## src/rtl/store_buffer_if.sv

```systemverilog
// Bus bundle between the MEM-stage load/store port, the store buffer and Data_Memory.
// The slave modport is the store buffer. The master modport is its environment: the CPU
// request side plus the memory read-data return.
interface store_buffer_if #(
    parameter int unsigned AW = 32,
    parameter int unsigned DW = 32
);
    logic [AW-1:0] cpu_addr;
    logic [DW-1:0] cpu_wdata;
    logic          cpu_we;
    logic          cpu_re;
    logic          cpu_stall;
    logic          cpu_rvalid;
    logic [DW-1:0] cpu_rdata;
    logic          buf_empty;
    logic [AW-1:0] mem_address;
    logic [DW-1:0] mem_wdata;
    logic          mem_write;
    logic          mem_read;
    logic [DW-1:0] mem_rdata;

    modport master (
        output cpu_addr, cpu_wdata, cpu_we, cpu_re, mem_rdata,
        input  cpu_stall, cpu_rvalid, cpu_rdata, buf_empty,
        input  mem_address, mem_wdata, mem_write, mem_read
    );

    modport slave (
        input  cpu_addr, cpu_wdata, cpu_we, cpu_re, mem_rdata,
        output cpu_stall, cpu_rvalid, cpu_rdata, buf_empty,
        output mem_address, mem_wdata, mem_write, mem_read
    );
endinterface

```

## src/rtl/store_buffer.sv

```systemverilog
// Write buffer between the MEM-stage load/store port and Data_Memory.
// Stores retire into a DEPTH-entry FIFO in one cycle and drain whenever the memory port is
// not used by a load. Loads take one cycle: either forwarded from the youngest matching
// buffered store or read from memory.
// Optional feature macro: STORE_FWD_EN (store-to-load forwarding). When undefined, a load
// waits until the buffer has fully drained and then reads memory.
module store_buffer #(
    parameter int unsigned DEPTH = 4,
    parameter int unsigned AW    = 32,
    parameter int unsigned DW    = 32
) (
    input logic             CLK,
    input logic             RST_N,
    store_buffer_if.slave   bus_io
);

    localparam int unsigned PtrW = $clog2(DEPTH);
    localparam int unsigned CntW = PtrW + 1;

    typedef enum logic [0:0] {
        StRun,
        StLoadWait
    } state_e;

    // Control state
    state_e          state_q;
    logic [PtrW-1:0] head_q, head_d;
    logic [PtrW-1:0] tail_q, tail_d;
    logic [CntW-1:0] count_q, count_d;
    logic            rd_mem_q;
    logic [DW-1:0]   rdata_q;

    // Entry storage
    logic [AW-1:0]   ent_addr_q [DEPTH];
    logic [DW-1:0]   ent_data_q [DEPTH];

    // Decoded request / port arbitration
    logic            running;
    logic            full;
    logic            empty;
    logic            store_acc;
    logic            load_req;
    logic            load_acc;
    logic            load_mem;
    logic            drain;
    logic            fwd_hit;
    logic [DW-1:0]   fwd_data;

    assign running = (state_q == StRun);
    assign full    = (count_q == CntW'(DEPTH));
    assign empty   = (count_q == '0);

    // A slot freed by this cycle's drain is deliberately not reused in the same cycle.
    assign store_acc = running && bus_io.cpu_we && !full;

    // Store wins when both requests are raised together; the load is not taken.
    assign load_req  = running && bus_io.cpu_re && !bus_io.cpu_we;

`ifdef STORE_FWD_EN
    logic [PtrW-1:0] fwd_idx;

    // Scan oldest to youngest so the youngest matching entry is the one left in fwd_data.
    always_comb begin
        fwd_hit  = 1'b0;
        fwd_data = '0;
        fwd_idx  = '0;
        for (int unsigned i = 0; i < DEPTH; i++) begin
            fwd_idx = head_q + PtrW'(i);
            if ((CntW'(i) < count_q) && (ent_addr_q[fwd_idx] == bus_io.cpu_addr)) begin
                fwd_hit  = 1'b1;
                fwd_data = ent_data_q[fwd_idx];
            end
        end
    end

    // A full buffer blocks loads so draining cannot be starved by a stream of loads.
    assign load_acc = load_req && !full;
`else
    assign fwd_hit  = 1'b0;
    assign fwd_data = '0;

    // Without forwarding memory is only coherent once every buffered store has landed.
    assign load_acc = load_req && empty;
`endif

    assign load_mem = load_acc && !fwd_hit;

    // The memory port goes to a load first; otherwise the head entry drains.
    assign drain    = !empty && !load_mem;

    // Request handshake back to the pipeline
    always_comb begin
        bus_io.cpu_stall = 1'b0;
        if (!running) begin
            bus_io.cpu_stall = bus_io.cpu_we || bus_io.cpu_re;
        end else if (bus_io.cpu_we) begin
            bus_io.cpu_stall = !store_acc;
        end else if (bus_io.cpu_re) begin
            bus_io.cpu_stall = !load_acc;
        end
    end

    // Data_Memory control: address and data are zero whenever the port is idle
    always_comb begin
        bus_io.mem_read    = load_mem;
        bus_io.mem_write   = drain;
        bus_io.mem_address = '0;
        bus_io.mem_wdata   = '0;
        if (load_mem) begin
            bus_io.mem_address = bus_io.cpu_addr;
        end else if (drain) begin
            bus_io.mem_address = ent_addr_q[head_q];
            bus_io.mem_wdata   = ent_data_q[head_q];
        end
    end

    // Load response: memory data passes straight through in the cycle after mem_read
    always_comb begin
        bus_io.cpu_rvalid = (state_q == StLoadWait);
        bus_io.cpu_rdata  = rdata_q;
        if ((state_q == StLoadWait) && rd_mem_q) begin
            bus_io.cpu_rdata = bus_io.mem_rdata;
        end
    end

    assign bus_io.buf_empty = empty;

    // FIFO pointer and occupancy next-state
    always_comb begin
        head_d  = head_q;
        tail_d  = tail_q;
        count_d = count_q + CntW'(store_acc) - CntW'(drain);
        if (store_acc) begin
            tail_d = tail_q + PtrW'(1);
        end
        if (drain) begin
            head_d = head_q + PtrW'(1);
        end
    end

    // FIFO pointers and occupancy; reset discards every buffered store
    always_ff @(posedge CLK or negedge RST_N) begin
        if (!RST_N) begin
            head_q  <= '0;
            tail_q  <= '0;
            count_q <= '0;
        end else begin
            head_q  <= head_d;
            tail_q  <= tail_d;
            count_q <= count_d;
        end
    end

    // Entry payload; validity is tracked by head/count so no reset is needed here
    always_ff @(posedge CLK) begin
        if (store_acc) begin
            ent_addr_q[tail_q] <= bus_io.cpu_addr;
            ent_data_q[tail_q] <= bus_io.cpu_wdata;
        end
    end

    // Load FSM: one wait cycle per accepted load, with registered response source and data
    always_ff @(posedge CLK or negedge RST_N) begin
        if (!RST_N) begin
            state_q  <= StRun;
            rd_mem_q <= 1'b0;
            rdata_q  <= '0;
        end else begin
            case (state_q)
                StRun: begin
                    if (load_acc) begin
                        state_q  <= StLoadWait;
                        rd_mem_q <= load_mem;
                        if (!load_mem) begin
                            rdata_q <= fwd_data;
                        end
                    end
                end
                StLoadWait: begin
                    state_q  <= StRun;
                    rd_mem_q <= 1'b0;
                    // Keep the last returned word visible after the response cycle.
                    if (rd_mem_q) begin
                        rdata_q <= bus_io.mem_rdata;
                    end
                end
                default: begin
                    state_q <= StRun;
                end
            endcase
        end
    end

`ifndef SYNTHESIS
    // Sanity checks on the memory port and occupancy
    a_rw_excl: assert property (@(posedge CLK) disable iff (!RST_N)
        !(bus_io.mem_read && bus_io.mem_write));
    a_count_max: assert property (@(posedge CLK) disable iff (!RST_N)
        count_q <= CntW'(DEPTH));
`endif

endmodule

```

## src/flat_wrapper.sv

```systemverilog
// flat-port wrapper written by rule: the top's interface ports become plain ports
module store_buffer_flat 
#(
    parameter int unsigned DEPTH = 4,
    parameter int unsigned AW    = 32,
    parameter int unsigned DW    = 32
)
  (CLK, RST_N, bus_io_cpu_addr, bus_io_cpu_wdata, bus_io_cpu_we, bus_io_cpu_re, bus_io_mem_rdata, bus_io_cpu_stall, bus_io_cpu_rvalid, bus_io_cpu_rdata, bus_io_buf_empty, bus_io_mem_address, bus_io_mem_wdata, bus_io_mem_write, bus_io_mem_read);
  store_buffer_if #(.AW(AW), .DW(DW)) bus_io_i ();
  input logic CLK;
  input logic RST_N;
  input wire logic [$bits(bus_io_i.cpu_addr)-1:0] bus_io_cpu_addr;
  input wire logic [$bits(bus_io_i.cpu_wdata)-1:0] bus_io_cpu_wdata;
  input wire logic [$bits(bus_io_i.cpu_we)-1:0] bus_io_cpu_we;
  input wire logic [$bits(bus_io_i.cpu_re)-1:0] bus_io_cpu_re;
  input wire logic [$bits(bus_io_i.mem_rdata)-1:0] bus_io_mem_rdata;
  output wire logic [$bits(bus_io_i.cpu_stall)-1:0] bus_io_cpu_stall;
  output wire logic [$bits(bus_io_i.cpu_rvalid)-1:0] bus_io_cpu_rvalid;
  output wire logic [$bits(bus_io_i.cpu_rdata)-1:0] bus_io_cpu_rdata;
  output wire logic [$bits(bus_io_i.buf_empty)-1:0] bus_io_buf_empty;
  output wire logic [$bits(bus_io_i.mem_address)-1:0] bus_io_mem_address;
  output wire logic [$bits(bus_io_i.mem_wdata)-1:0] bus_io_mem_wdata;
  output wire logic [$bits(bus_io_i.mem_write)-1:0] bus_io_mem_write;
  output wire logic [$bits(bus_io_i.mem_read)-1:0] bus_io_mem_read;
  assign bus_io_i.cpu_addr = bus_io_cpu_addr;
  assign bus_io_i.cpu_wdata = bus_io_cpu_wdata;
  assign bus_io_i.cpu_we = bus_io_cpu_we;
  assign bus_io_i.cpu_re = bus_io_cpu_re;
  assign bus_io_i.mem_rdata = bus_io_mem_rdata;
  assign bus_io_cpu_stall = bus_io_i.cpu_stall;
  assign bus_io_cpu_rvalid = bus_io_i.cpu_rvalid;
  assign bus_io_cpu_rdata = bus_io_i.cpu_rdata;
  assign bus_io_buf_empty = bus_io_i.buf_empty;
  assign bus_io_mem_address = bus_io_i.mem_address;
  assign bus_io_mem_wdata = bus_io_i.mem_wdata;
  assign bus_io_mem_write = bus_io_i.mem_write;
  assign bus_io_mem_read = bus_io_i.mem_read;
  store_buffer #(.DEPTH(DEPTH), .AW(AW), .DW(DW)) u_core (.CLK(CLK), .RST_N(RST_N), .bus_io(bus_io_i));
endmodule
```

## config.mk

```make
export PLATFORM = ihp-sg13g2
export DESIGN_NAME = store_buffer_flat
export DESIGN_NICKNAME = d
export VERILOG_FILES = /design/src/rtl/store_buffer_if.sv /design/src/rtl/store_buffer.sv /design/src/flat_wrapper.sv
export SDC_FILE = /design/constraint.sdc
export NUM_CORES = 1
export LEC_CHECK = 0
export BUFFER_PORTS_ARGS = -buffer_cell sg13g2_buf_2
export CELL_PAD_IN_SITES_DETAIL_PLACEMENT = 0
export CELL_PAD_IN_SITES_GLOBAL_PLACEMENT = 1
export CORE_MARGIN = 22
export CORE_UTILIZATION = 51
export CTS_BUF_LIST = sg13g2_buf_2 sg13g2_buf_4 sg13g2_buf_8
export DETAILED_ROUTE_END_ITERATION = 7
export HOLD_SLACK_MARGIN = 0.06
export MAX_ROUTING_LAYER = Metal4
export PLACE_DENSITY_LB_ADDON = 0.1
export SLEW_MARGIN = 20
export SYNTH_ARGS = -nofsm -noshare
export SYNTH_HDL_FRONTEND = slang
export SYNTH_SLANG_ARGS = --single-unit
```

## constraint.sdc

```tcl
create_clock -name CLK -period 1.4 [get_ports CLK]
set_input_delay 0 -clock CLK [delete_from_list [all_inputs] [get_ports CLK]]
set_output_delay 0 -clock CLK [all_outputs]
set_load 0.05 [all_outputs]
```

**Word level (Yosys, flattened, before mapping)**

Memory sizes are Yosys's and may differ from the RTL's.
Index checks and enable logic that the tools add are counted.

- Bits in read-only memories: 0
- Input port bits: 100
- Memory bits (writable): 256
- Bits in registers: 41
- Logic and storage cells: 47
- Latch bits: 0
- Memories: 2
- Output and inout bits: 101

Memory list:

| memory | words | width | rd ports | clocked after memory_dff | wr ports | RTL line | text |
|---|---|---|---|---|---|---|---|
| u_core.ent_addr_q | 4 | 32 | 1 | 0 | 1 | store_buffer.sv:34 | `logic [AW-1:0] ent_addr_q [DEPTH];` |
| u_core.ent_data_q | 4 | 32 | 1 | 0 | 1 | store_buffer.sv:35 | `logic [DW-1:0] ent_data_q [DEPTH];` |

- Muxes and demuxes: 16
- Bitwise operators: 1
- $add $sub $neg: 4
- Reductions and logical operators: 15
- Divide/modulo/power cells: 0
- Eq/ne operators: 3
- Shift-type cells: 0
- Magnitude comparators: 0
- Multipliers: 0

Operator list:

| kind | count |
|---|---|
| $mux W32 | 7 |
| $logic_and A1 B1 Y1 | 7 |
| $mux W1 | 7 |
| $logic_not A1 Y1 | 5 |
| $add A2 B1 Y2 const B | 2 |
| $ne A2 B2 Y1 const B | 2 |
| $pmux W1 S2 | 2 |
| $add A3 B1 Y3 | 1 |
| $eq A3 B3 Y1 const B | 1 |
| $logic_not A3 Y1 | 1 |
| $sub A3 B1 Y3 | 1 |
| $reduce_and A2 Y1 | 1 |
| $logic_or A1 B1 Y1 | 1 |
| $not A1 Y1 | 1 |

**Logic depth before layout (Yosys ltp)**

Gate-level depths: netlist (run 1).

- Word-level depth: 8
- Depth in mapped cells: 7
- Gate-level depth less buffers: 4

**Worst setup path before layout (run 1)**

OpenSTA, ideal clock, no wires.

- Path type: register to register
- Start: register u_core.state_q (netlist: u_core.bus_io.cpu_rvalid)
- End: register u_core.rdata_q[0]
- Path buffers: 2
- Setup time: 0.180 ns
- Period minus slack after synthesis: 1.252 ns
- Path slack: 0.148 ns
- Stages on the path, launching flop included: 5
- Data required time: 1.220 ns
- Arrival: 1.071 ns
- Cell sequence: dfrbpq_1 buf_8 nand2_1 buf_1 mux2_1

- Cells in the longest elaborated chain, start to end: 2

Ends and longest elaborated chain:

| element | RTL line | text |
|---|---|---|
| from (decl) | store_buffer.sv:26 | `state_e state_q;` |
| from (signal assigned) | store_buffer.sv:165 | `state_q <= StRun;` |
| from (signal assigned) | store_buffer.sv:172 | `state_q <= StLoadWait;` |
| from (signal assigned) | store_buffer.sv:180 | `state_q <= StRun;` |
| $ne A2 B2 Y1 (no source line) | -- |  |
| $reduce_and A2 Y1 (no source line) * | -- |  |
| to (signal assigned) | store_buffer.sv:175 | `rdata_q <= fwd_data;` |
| to (signal assigned) | store_buffer.sv:184 | `rdata_q <= bus_io.mem_rdata;` |
| to (decl) | store_buffer.sv:31 | `logic [DW-1:0] rdata_q;` |

Every way passes the cells marked *; elsewhere a longest branch is shown, timed or not.
A chain may end at the register's enable or synchronous reset.

**Worst setup path in the final report (run 1)**

- Start: register u_core.head_q[0]
- End: output port bus_io_mem_wdata[0]

- Cells in the longest elaborated chain, start to end: 3

Ends and longest elaborated chain:

| element | RTL line | text |
|---|---|---|
| from (decl) | store_buffer.sv:27 | `logic [PtrW-1:0] head_q, head_d;` |
| from (signal assigned) | store_buffer.sv:144 | `head_q <= '0;` |
| from (signal assigned) | store_buffer.sv:148 | `head_q <= head_d;` |
| $mem_v2 Z4 W32 | -- |  |
| $mux W32 | store_buffer.sv:111 | `end else if (drain) begin` |
| $mux W32 | store_buffer.sv:109 | `if (load_mem) begin` |
| to (decl) | flat_wrapper.sv:22 | `output wire logic [$bits(bus_io_i.mem_wdata)-1:0] bus_io_mem_wdata;` |

No other way between the ends.

==> results of run 1 <==
==> synthesized netlist by cell type (all sizes together) <==
cell      n
o21ai     4
a21oi     2
inv      35
a21o      1
nor2b     1
dfrbpq  297
or2       1
mux2    288
a22oi    32
buf      61
nand3b    2
nand2     6
tiehi     1
and3      1
xnor2     3
and2     32
nor2      5
nand2b    4
xor2      1
mux4     64
nor4      1
==> cells in the final DEF, fill, tap and decap left out, types with 33 or more instances in the layout <==
cell           instances
buf_8                 66
buf_1                 42
dfrbpq_1             296
buf_2                216
mux2_1               288
buf_4                 33
mux4_1                64
dlygate4sd3_1         98
inv_1                 34
tiehi                256
==> flip-flops by register name (all words and copies together), names as in the netlist <==
name,flops
u_core.tail_q,2
u_core.ent_data_q,128
u_core.count_q,3
u_core.head_q,2
u_core.rdata_q,32
u_core.rd_mem_q,1
u_core.bus_io.cpu_rvalid,1
u_core.ent_addr_q,128
==> timing repair <==
| item | in CTS | in global routing |
|---|---|---|
| hold buffers | 98 | 0 |
| endpoints found under the hold margin | 301 | 0 |
| resized for setup | 35 | 34 |
| pin swaps | 0 | 3 |
| setup buffers | 0 | 5 |
| endpoints found under the setup margin | 77 | 93 |
==> worst reg2reg max path, stage by stage, from the launching register on <==
cell and delay (ns):
dfrbpq_1 0.21, nor2_2 0.11, a21oi_2 0.13, nand3b_1 0.10, buf_2 0.15, buf_1 0.25, mux2_1 0.22
==> routing by layer <==
metal	global-route usage (%)	vias up	share of wire, %
Metal3	14.40	30	48
Metal1	-	4429	-
Metal4	0	0	0.80
Metal2	19.32	3676	51
Metal5	-	-	0
==> power by group <==
group / internal (mW) / switching (mW) / total, mW
Combinational: 6.41 / 5.26 / 11.7
Clock: 2.60 / 2.08 / 4.67
Sequential: 17.1 / 1.31 / 18.4
Total: 26.1 / 8.65 / 34.8
==> cell families after synthesis <==
family          after synthesis
xor+xnor                      4
mux                         352
simple gates                 53
other cells                   1
compound gates               39
buf+inv                      96
flops                       297
==> worst min path at each step <==
stage                         startpoint                  endpoint  cells past startpoint
floorplan                          RST_N  u_core.bus_io.cpu_rvalid                      0
global placement    bus_io_mem_rdata[25]        u_core.rdata_q[25]                      2
detailed placement  bus_io_mem_rdata[27]        u_core.rdata_q[27]                      2
CTS                        bus_io_cpu_re  u_core.bus_io.cpu_rvalid                      5
global route               bus_io_cpu_re  u_core.bus_io.cpu_rvalid                      5
finish                     bus_io_cpu_re  u_core.bus_io.cpu_rvalid                      5
==> layout make-up <==
type / instances / area (sq um) / area share (%)
inverter: 35 / 194.1 / 0.6229
sequential: 297 / 14550 / 46.69
multi-input combinational: 448 / 8638 / 27.72
clock inverter: 2 / 23.59 / 0.07568
tie: 256 / 1858 / 5.961
timing repair buffer: 406 / 4745 / 15.22
clock buffer: 49 / 1156 / 3.708
==> through the flow <==
step | total power, mW | hold slack [ns] | utilization (%) | std cells | cell area (sq um)
5_1_grt | 36.19 | 0.09960 | 65.94 | 1493 | 31170
4_1_cts | 34.88 | 0.07731 | 65.56 | 1488 | 30990
3_3_place_gp | 29.73 | 0.2088 | 59.30 | 1339 | 28030
6_report | 34.76 | 0.1132 | 65.94 | 1493 | 31170
2_1_floorplan | 27.30 | 0.09701 | - | 1097 | 26440
3_5_place_dp | 29.87 | 0.2097 | 59.30 | 1339 | 28030
==> results by group, run 1 <==
Layout
  • Total of fill cells in the finished design: 2095
  • Number of antenna repair diodes: 0
  • Share of final-layout standard cells stronger than drive strength 1: 21.70%
  • Net total in the final layout: 1591
  • Area delta synth->final: 26.73%

Yosys
  • Simple-Gate Fraction of Synth Area: 1.926%
  • Post-synthesis cell type with the largest combined area: dfrbpq_1
  • Synthesized instance count: 842
  • Mapped Avg Cell Area: 29.21 sq um
  • Sequential fraction of the synthesis area: 59.17%
  • Largest cells by area after synthesis: dfrbpq_1, mux2_1, mux4_1
  • Xor and xnor fraction of the mapped netlist area: 0.2361%
  • Synthesis Warnings: 1
  • Synthesized area: between 20000 and 25000 sq um
  • Post-synth top area share: 59.17%
  • Synth Register Bits: 297
  • Post-synth cell types: 26
  • Main combinational cell family by area after synthesis: multiplexers
  • Mux share of post-synthesis cell area: ~31%
  • Complex-gate fraction of the synthesized area: 1.707%

Floorplanning
  • Height of the die: 263.6 um
  • Core area: roughly 47000 sq um
  • Number of top-level pins: 201
  • Area enclosed by the die boundary: 69480 sq um
  • Starting density of the core: ~52%
  • Number of well taps: 0
  • Die outline width: 263.6 um
  • Standard-cell row count: 57

Clocking
  • Sinks on Clock Net: 297
  • # H-tree levels: 3
  • CTS root buffer: buf_8
  • TritonCTS clock tree: built
  • Clock slew at the register clock pins of the worst setup and hold paths: 0.03 ns
  • TritonCTS Buffers: 47
  • Clock latency on the worst-skew pair: 0.28 ns
  • Buffer depth of the longest clock path: 3

Global route
  • Vias in the first global route: 9333
  • Number of antenna violations at the first check in global routing: 0
  • Largest net degree at the start of global routing: 9
  • Wire length of the first global-routing pass: ~67000 um
  • Aggregate global routing overflow: 0
  • GRT Util Overall: between 10 and 15%

Routing
  • Remaining antenna violation count: 0
  • Sum of routed wire length over all layers: 44410 um
  • Number of detailed-routing iterations run before antenna repair: 4
  • Violation count after the first detailed-route iteration: 224
  • Total routed wire length on the Metal2 layer: approximately 23000 um
  • Routed wire length on Metal3: 21520 um
  • Final routed DRC violation total: 0
  • Via-to-Cell Ratio: 5.449
  • Metal4 Wirelength: 356 um
  • Vias after detailed routing: 8135
  • Routed wire per std cell: about 30 um

Pwr
  • Power per cell area: roughly 1100 nW/um^2
  • VDD IR-drop max: 22.11 mV
  • Reported leakage power: 1265 nW

Timing
  • Final min period: 1.306 ns
  • Count of pins over their slew limit: 0
  • Setup TNS Final: 0 ns
  • Transition time at the pin with the least slew margin: between 0.2 and 0.3 ns
  • Worst slew margin relative to its limit: 88.20%
  • Final worst clock skew: 0.01003 ns
  • Setup slack of the critical path after layout: 0.09411 ns
  • Pins over their fanout limit: 0
  • Unrepaired setup endpoints after global routing: yes
  • Fmax: 765.8 MHz
  • Endpoints failing setup: 0
  • Number of hold-slack violations in the final timing report: 0
  • Period utilization: between 90% and 100%

Critical path
  • Number of buffer and inverter stages on the critical path: 3
  • FF-to-FF setup slack: approximately 0.13 ns
  • Critical Path, Cell by Cell: buf_8 > buf_2 > mux4_1 > and2_1 > buf_2
  • Biggest fanout along the worst timing path: 8
  • Register-to-Register Path Depth: 6
  • Worst-path cell with the longest stage delay: mux4_1
  • Required time of the critical path: 1.40 ns
  • CP startpoint kind: register
  • Setup crit end kind: output port
  • Capture point of the critical path: bus_io_mem_wdata[0]
  • Launch point of the worst path: u_core.head_q[0]
  • Biggest cell delay along the critical path: 0.29 ns
  • Family with the most delay on the worst path: buffers and inverters
  • Cell occurring most often along the worst timing path: buf_2
  • Worst setup path category: register to output port
  • Crit Reg-Reg Startpoint: u_core.count_q[1]
  • Number of cells on the critical path: 5
  • Capture point of the worst reg-to-reg path: u_core.ent_addr_q[1][5]
  • Data arrival time of the critical path: about 1.3 ns

Placed design
  • Count of input and output buffers: 200
  • Placed wire-length estimate after detailed placement: 33320 um
  • Post-placement setup slack: 0.05082 ns
  • Placer's final routability congestion estimate: 0.6926

Worst hold path
  • Class of the worst hold path: input port to register

Run
  • Number of max-cap violations: 0

Status
  • Run status: complete, no violations
(Power assumes the default switching activity.)
==> run 2: changes to the inputs <==
--- a/config.mk
+++ b/config.mk
@@ -5,11 +5,13 @@
 export SDC_FILE = /design/constraint.sdc
 export NUM_CORES = 1
 export LEC_CHECK = 0
+export ABC_AREA = 1
 export BUFFER_PORTS_ARGS = -buffer_cell sg13g2_buf_2
+export CAP_MARGIN = 20
 export CELL_PAD_IN_SITES_DETAIL_PLACEMENT = 0
 export CELL_PAD_IN_SITES_GLOBAL_PLACEMENT = 1
 export CORE_MARGIN = 22
-export CORE_UTILIZATION = 51
+export CORE_UTILIZATION = 47
 export CTS_BUF_LIST = sg13g2_buf_2 sg13g2_buf_4 sg13g2_buf_8
 export DETAILED_ROUTE_END_ITERATION = 7
 export HOLD_SLACK_MARGIN = 0.06
==> run 2 against run 1 <==
  * Synthesized cell count rose by 100%
  * Sequential cell count did not move
  * Utilization shrank 5.1 points
  * Clock-buffer cell count did not move
  * Worst hold slack better by 0.055 ns
  * Clock skew is 0.0025 ns lower
  * Combinational power rose by 34%
  * Worst setup slack got worse by 0.025 ns
  * Synthesized area increased by 9.4%
  * Clock power grew 1%
  * Highest routed layer unchanged
==> results by group, run 2 <==
Status
  • Run status: complete, no violations

Clocking
  • Clock slew at the register clock pins of the worst setup and hold paths: 0.03 ns
  • TritonCTS Buffers: 47
  • CTS root buffer: buf_8
  • TritonCTS clock tree: built
  • Clock latency on the worst-skew pair: 0.28 ns
  • Sinks on Clock Net: ~300
  • # H-tree levels: 3
  • Buffer depth of the longest clock path: 3

Worst hold path
  • Hold path endpoint: u_core.ent_data_q[1][30]
  • Depth of the worst hold-timing path: 6
  • Hold path startpoint: bus_io_cpu_we
  • Class of the worst hold path: input port to register

Critical path
  • CP startpoint kind: register
  • Setup crit end kind: output port
  • Worst setup path category: register to output port
  • Critical Path, Cell by Cell: nor2_2 > nand2_2 > inv_8 > nand2_2 > buf_2 > o21ai_1 > buf_2
  • Number of buffer and inverter stages on the critical path: 3
  • FF-to-FF setup slack: 0.14 ns
  • Family with the most delay on the worst path: buffers and inverters
  • Data arrival time of the critical path: 1.33 ns
  • Register-to-Register Path Depth: 8
  • Crit Reg-Reg Startpoint: u_core.count_q[0]
  • Biggest fanout along the worst timing path: 5
  • Worst-path cell with the longest stage delay: o21ai_1
  • Required time of the critical path: 1.40 ns
  • Number of cells on the critical path: 7
  • Capture point of the worst reg-to-reg path: u_core.ent_data_q[3][12]
  • Biggest cell delay along the critical path: between 0.2 and 0.25 ns
  • Launch point of the worst path: u_core.count_q[0]

Routing
  • Sum of routed wire length over all layers: 59140 um
  • Metal4 Wirelength: 847 um
  • Total routed wire length on the Metal2 layer: 30910 um
  • Vias after detailed routing: 13.16k
  • Routed wire per std cell: roughly 24 um
  • Via-to-Cell Ratio: 5.449
  • Routed wire length on Metal3: ~27000 um
  • Violation count after the first detailed-route iteration: 468
  • Remaining antenna violation count: 0
  • Final routed DRC violation total: 0
  • Number of detailed-routing iterations run before antenna repair: 5

Yosys
  • Post-synth cell types: 24
  • Synthesized area: 26900 sq um
  • Synthesis Warnings: 1
  • Synth Register Bits: between 200 and 300
  • Synthesized instance count: 1697
  • Post-synthesis cell type with the largest combined area: dfrbpq_1
  • Sequential fraction of the synthesis area: 54.08%
  • Mapped Avg Cell Area: 15.85 sq um
  • Commonest cells post-synth: nand2_1, dfrbpq_1, o21ai_1, nand4_1, nand3_1
  • Largest cells by area after synthesis: dfrbpq_1, nand2_1, o21ai_1
  • Synth Flop Type: dfrbpq_1
  • Cell with the most instances after synthesis: nand2_1
  • Post-synth top area share: 54.08%

Timing
  • Final min period: 1.330 ns
  • Pins over their fanout limit: 0
  • Final worst clock skew: 0.007541 ns
  • Number of hold-slack violations in the final timing report: 0
  • Count of pins over their slew limit: 0
  • Fmax: approximately 750 MHz
  • Endpoints failing setup: 0
  • Unrepaired setup endpoints after global routing: yes
  • Hold Worst Slack: 0.1685 ns
  • Worst slew margin relative to its limit: ~90%
  • Period utilization: a little over nine tenths
  • Transition time at the pin with the least slew margin: 0.2546 ns

Pwr
  • Relative contribution of sequential cells to total power: between 40% and 50%
  • Combinational Power Share: 40.9%
  • Reported leakage power: 1604 nW
  • P_int: between 20 and 30 mW
  • Clock network fraction of total power: 12.3%
  • Sw Ratio: 33.96%
  • Switching component of the power: 13.08 mW
  • VDD IR-drop max: 21.90 mV
  • Power per cell area: approximately 1100 nW/um^2

Layout
  • Net total in the final layout: 2513
  • Number of antenna repair diodes: 0
  • Total of fill cells in the finished design: 3054
  • Most common cell after layout, fill and taps aside: nand2_1
  • Commonest cells after routing, fill and taps aside: nand2_1, dfrbpq_1, tiehi
  • Top Registers: u_core.ent_addr_q (128), u_core.ent_data_q (128), u_core.rdata_q (32)
  • Share of final-layout standard cells stronger than drive strength 1: around 16%
  • Non-filler cells in the finished layout: around 2.4k
  • Area delta synth->final: 28.70%

Floorplanning
  • Area enclosed by the die boundary: roughly 80000 sq um
  • Core area: 56930 sq um
  • Number of top-level pins: between 200 and 250
  • Height of the die: 283.3 um
  • Starting density of the core: 47.26%
  • Die outline width: 283.3 um
  • Number of well taps: 0
  • Standard-cell row count: 63

Global route
  • Wire length of the first global-routing pass: 91410 um
  • Vias in the first global route: 13.71k
  • Aggregate global routing overflow: 0
  • Largest net degree at the start of global routing: 9
  • Number of antenna violations at the first check in global routing: 0
  • GRT Util Overall: 13.14%

Run
  • Number of max-cap violations: 0

Placed design
  • Placed insts: between 2k and 2.5k
  • Placed wire-length estimate after detailed placement: roughly 46000 um
  • Count of input and output buffers: 200
  • Placer's final routability congestion estimate: 0.7284
[run 2: changes by cell type after synthesis, sizes merged, moves of 32 or more]
cell | before | now
and2 | 32 | 0
nand2b | 4 | 65
o21ai | 4 | 194
a21oi | 2 | 65
nand2 | 6 | 524
buf | 61 | 144
nand3 | 0 | 128
a22oi | 32 | 0
inv | 35 | 105
mux2 | 288 | 32
nand4 | 0 | 130
mux4 | 64 | 0
[run 2: logic make-up after synthesis]
kind of cell    synth area share [%]
buf+inv                        8.551
compound gates                 8.754
flops                          54.08
mux                            2.158
simple gates                   26.21
other cells                  0.02698
xor+xnor                      0.2158
[run 2: metal layers]
| layer | GRT usage [%] | vias up | part of all wire, % |
|---|---|---|---|
| Metal5 | - | - | 0 |
| Metal2 | 22.43 | 5927 | 52 |
| Metal4 | 0.06431 | 0 | 1.4 |
| Metal3 | 16.10 | 168 | 46 |
| Metal1 | - | 7065 | - |
[run 2: what timing repair did]
action | in CTS | in global routing
hold endpoints to repair | 290 | 0
hold buffers | 97 | 0
setup buffers | 3 | 2
pin swaps | 4 | 13
endpoints found under the setup margin | 60 | 94
resized for setup | 52 | 115
[run 2: metrics by stage]
step,power (mW),utilization [%],worst slack [ns],instance area [sq um],setup TNS [ns]
3_3_place_gp,32.12,54.40,0.1768,30970,0
2_1_floorplan,27.99,-,0.08021,28750,0
3_5_place_dp,32.34,54.40,0.1323,30970,0
5_1_grt,40.59,60.82,-0.05221,34620,-0.5364
6_report,38.52,60.82,0.06957,34620,0
4_1_cts,37.66,59.69,-0.009111,33980,-0.01867
[run 2: how the worst max path moves through the flow]
| stage | to | slack (ns) |
|---|---|---|
| floorplan | bus_io_cpu_stall | 0.08 |
| global placement | bus_io_mem_address[8] | 0.18 |
| detailed placement | bus_io_mem_address[30] | 0.13 |
| CTS | bus_io_mem_address[17] | -0.009 |
| global route | bus_io_mem_wdata[25] | -0.05 |
| finish | bus_io_mem_address[2] | 0.07 |
[run 2: power groups by stage]
| stage | sequential (mW) | clock, mW | combinational, mW |
|---|---|---|---|
| global placement | 18.1 | 0 | 14.0 |
| floorplan | 17.7 | 0 | 10.3 |
| CTS | 18.0 | 4.81 | 14.8 |
| global route | 18.3 | 5.11 | 17.2 |
| finish | 18.1 | 4.72 | 15.7 |
| detailed placement | 18.2 | 0 | 14.2 |
[run 2: layout make-up]
cell class | instances | area (sq um) | area share (%)
clock buffer | 49 | 1156 | 3.338
tie | 256 | 1858 | 5.366
clock inverter | 2 | 23.59 | 0.06812
sequential | 297 | 14550 | 42.03
multi-input combinational | 1150 | 10160 | 29.34
inverter | 105 | 591.5 | 1.708
timing repair buffer | 556 | 6283 | 18.15
[run 2: tightest hold or removal path: cells and delay by family]
family / cells / cell delay, ns
buffers and inverters: 2 / 0.18
AOI/OAI and AO/OA: 2 / 0.13
and+or+nand+nor: 2 / 0.11
==> run 3: changes to the inputs <==
--- a/config.mk
+++ b/config.mk
@@ -10,6 +10,7 @@
 export CAP_MARGIN = 20
 export CELL_PAD_IN_SITES_DETAIL_PLACEMENT = 0
 export CELL_PAD_IN_SITES_GLOBAL_PLACEMENT = 1
+export CORE_ASPECT_RATIO = 1.25
 export CORE_MARGIN = 22
 export CORE_UTILIZATION = 47
 export CTS_BUF_LIST = sg13g2_buf_2 sg13g2_buf_4 sg13g2_buf_8
==> run 3 against run 2 <==
  * Sequential cell count unchanged
  * Worst hold slack better by 0.0078 ns
  * Clock skew up 0.00055 ns
  * Non-clock buffer count down 3
  * Global-route usage grew 0.24 points
  * Largest cell class unchanged
==> results by group, run 3 (synthesis gave the netlist of run 2 again) <==
Clocking
  • Clock latency on the worst-skew pair: 0.30 ns
  • Clock slew at the register clock pins of the worst setup and hold paths: 0.03 ns
  • CTS root buffer: buf_8
  • # H-tree levels: 3
  • TritonCTS Buffers: between 40 and 50
  • Sinks on Clock Net: 297
  • Buffer depth of the longest clock path: 3
  • TritonCTS clock tree: built

Layout
  • Post-route core utilization: 60.90%
  • Share of final-layout standard cells stronger than drive strength 1: 15.46%
  • Area delta synth->final: 27.93%
  • Net total in the final layout: 2510
  • Top Registers: u_core.ent_addr_q (128), u_core.ent_data_q (128), u_core.rdata_q (32)
  • Final standard cell area without fillers: between 30000 and 40000 sq um
  • Most common cell after layout, fill and taps aside: nand2_1
  • Commonest cells after routing, fill and taps aside: nand2_1, dfrbpq_1, tiehi
  • Number of antenna repair diodes: 0

Routing
  • Violation count after the first detailed-route iteration: 479
  • Via-to-Cell Ratio: about 5.5
  • Sum of routed wire length over all layers: 59200 um
  • Routed wire per std cell: about 25 um
  • Highest layer used for signal routing: Metal4
  • Routed wire length on Metal3: about 24000 um
  • Vias after detailed routing: 13.20k
  • Total routed wire length on the Metal2 layer: 33720 um
  • Number of detailed-routing iterations run before antenna repair: 4
  • Metal4 Wirelength: about 1400 um
  • Remaining antenna violation count: 0
  • Final routed DRC violation total: 0

Global route
  • Largest net degree at the start of global routing: 9
  • Wire length of the first global-routing pass: 92120 um
  • Aggregate global routing overflow: 0
  • GRT Util Overall: 13.38%
  • Number of antenna violations at the first check in global routing: 0
  • Vias in the first global route: 13.78k

Critical path
  • Cell occurring most often along the worst timing path: nand2_2
  • Biggest cell delay along the critical path: roughly 0.19 ns
  • Required time of the critical path: 1.40 ns
  • Biggest fanout along the worst timing path: 8
  • Worst setup path category: register to output port
  • Setup crit end kind: output port
  • Crit Reg-Reg Startpoint: u_core.bus_io.cpu_rvalid
  • Number of buffer and inverter stages on the critical path: 4
  • Critical Path, Cell by Cell: nor2_2 > nand2_2 > inv_8 > nand2_2 > buf_8 > buf_16 > o21ai_1 > buf_4
  • Data arrival time of the critical path: 1.33 ns
  • Launch point of the worst path: u_core.count_q[0]
  • CP startpoint kind: register
  • Worst-path cell with the longest stage delay: dfrbpq_2
  • Family with the most delay on the worst path: buffers and inverters

Pwr
  • P_int: between 20 and 30 mW
  • Combinational Power Share: 40.4%
  • Sw Ratio: between 30% and 40%
  • Reported leakage power: 1580 nW
  • Relative contribution of sequential cells to total power: 47.3%
  • Clock network fraction of total power: about an eighth
  • Switching component of the power: 13.02 mW
  • Power per cell area: 1110 nW/um^2
  • VDD IR-drop max: 33.91 mV

Run
  • Number of max-cap violations: 0

Timing
  • Fmax: 751.3 MHz
  • Final worst clock skew: slightly above 0.008 ns
  • Unrepaired setup endpoints after global routing: yes
  • Count of pins over their slew limit: 0
  • Number of hold-slack violations in the final timing report: 0
  • Final min period: 1.331 ns
  • Period utilization: 95.07%
  • Pins over their fanout limit: 0
  • Endpoints failing setup: 0
  • Setup slack of the critical path after layout: ~0.069 ns
  • Transition time at the pin with the least slew margin: about 0.24 ns
  • Worst slew margin relative to its limit: 90.55%

Worst hold path
  • Hold path startpoint: bus_io_cpu_re
  • Class of the worst hold path: input port to register

Floorplanning
  • Number of well taps: 0
  • Height of the die: approximately 310 um
  • Starting density of the core: 47.60%
  • Area enclosed by the die boundary: 80360 sq um
  • Die outline width: 258.0 um
  • Number of top-level pins: 201
  • Core area: 56520 sq um
  • Standard-cell row count: 70

Placed design
  • Post-placement setup slack: between 0.03 and 0.04 ns
  • Count of input and output buffers: 200
  • Placer's final routability congestion estimate: between 0.6 and 0.7
  • Placed Instance Area: 30820 sq um
  • Placed wire-length estimate after detailed placement: 45160 um

Status
  • Run status: complete, no violations
## run 3: changes by cell type in the layout (fill, tap and decap cells not counted)
| cell | before | now |
|---|---|---|
| buf_4 | 66 | 48 |
| inv_2 | 1 | 2 |
| buf_16 | 0 | 2 |
| a21oi_2 | 19 | 13 |
| buf_8 | 81 | 72 |
| buf_1 | 159 | 164 |
| dfrbpq_1 | 295 | 292 |
| dfrbpq_2 | 2 | 5 |
| buf_2 | 202 | 219 |
| inv_1 | 103 | 101 |
| a21oi_1 | 46 | 52 |
| inv_8 | 2 | 3 |
## run 3: area by class of cell
cell class | instances | area, sq um
repair buffers | 553 | 6091
inverters | 105 | 606.0
clock buffers | 49 | 1156
fillers | 3054 | 22100
tie cells | 256 | 1858
flip-flops and latches | 297 | 14560
multi-input cells | 1150 | 10130
clock inverters | 2 | 23.59
## run 3: through the flow
stage / setup TNS, ns / hold slack (ns) / power [mW] / cells
after CTS: -0.1205 / 0.2006 / 37.52 / 2403
after floorplan: 0 / 0.09701 / 27.99 / 1952
after detailed placement: 0 / 0.1968 / 32.32 / 2249
final: 0 / 0.1763 / 38.20 / 2412
after global routing: -0.5253 / 0.1556 / 40.37 / 2412
after global placement: 0 / 0.1924 / 32.10 / 2249
## run 3: power by group through the flow
stage / Combinational, mW / Sequential [mW] / Clock (mW)
floorplan: 10.3 / 17.7 / 0
global placement: 14.0 / 18.1 / 0
detailed placement: 14.2 / 18.2 / 0
CTS: 14.6 / 18.1 / 4.83
global route: 16.9 / 18.3 / 5.13
finish: 15.4 / 18.1 / 4.73
## run 3: routing by layer
layer | up-vias | global-route usage (%)
Metal1 | 7063 | -
Metal2 | 5909 | 25.51
Metal3 | 229 | 14.30
Metal4 | 0 | 0.08590
Metal5 | - | -
## run 3: timing repair
item,in CTS,in global routing
gates resized for setup,41,104
endpoints found under the setup margin,96,139
pin swaps,5,13
setup buffers,6,9
hold buffers,97,0
hold endpoints to repair,292,0
## run 3: final timing paths
check / to / slack, ns / cells past startpoint
max reg2reg: u_core.ent_addr_q[1][18] / 0.12 / 8
min reg2reg: u_core.ent_data_q[1][25] / 0.28 / 2
max in group asynchronous: u_core.rdata_q[10] / 0.58 / 4
min: u_core.rd_mem_q / 0.18 / 6
min in group asynchronous: u_core.rdata_q[15] / 0.33 / 2
max: bus_io_mem_address[4] / 0.07 / 8
## run 3: worst reg2reg max path, stage by stage (launching register included)
cell and delay (ns):
dfrbpq_1 0.19, inv_2 0.03, nand2_1 0.06, a21oi_2 0.07, buf_1 0.15, nand2_2 0.15
buf_2 0.18, buf_1 0.18, o21ai_1 0.12
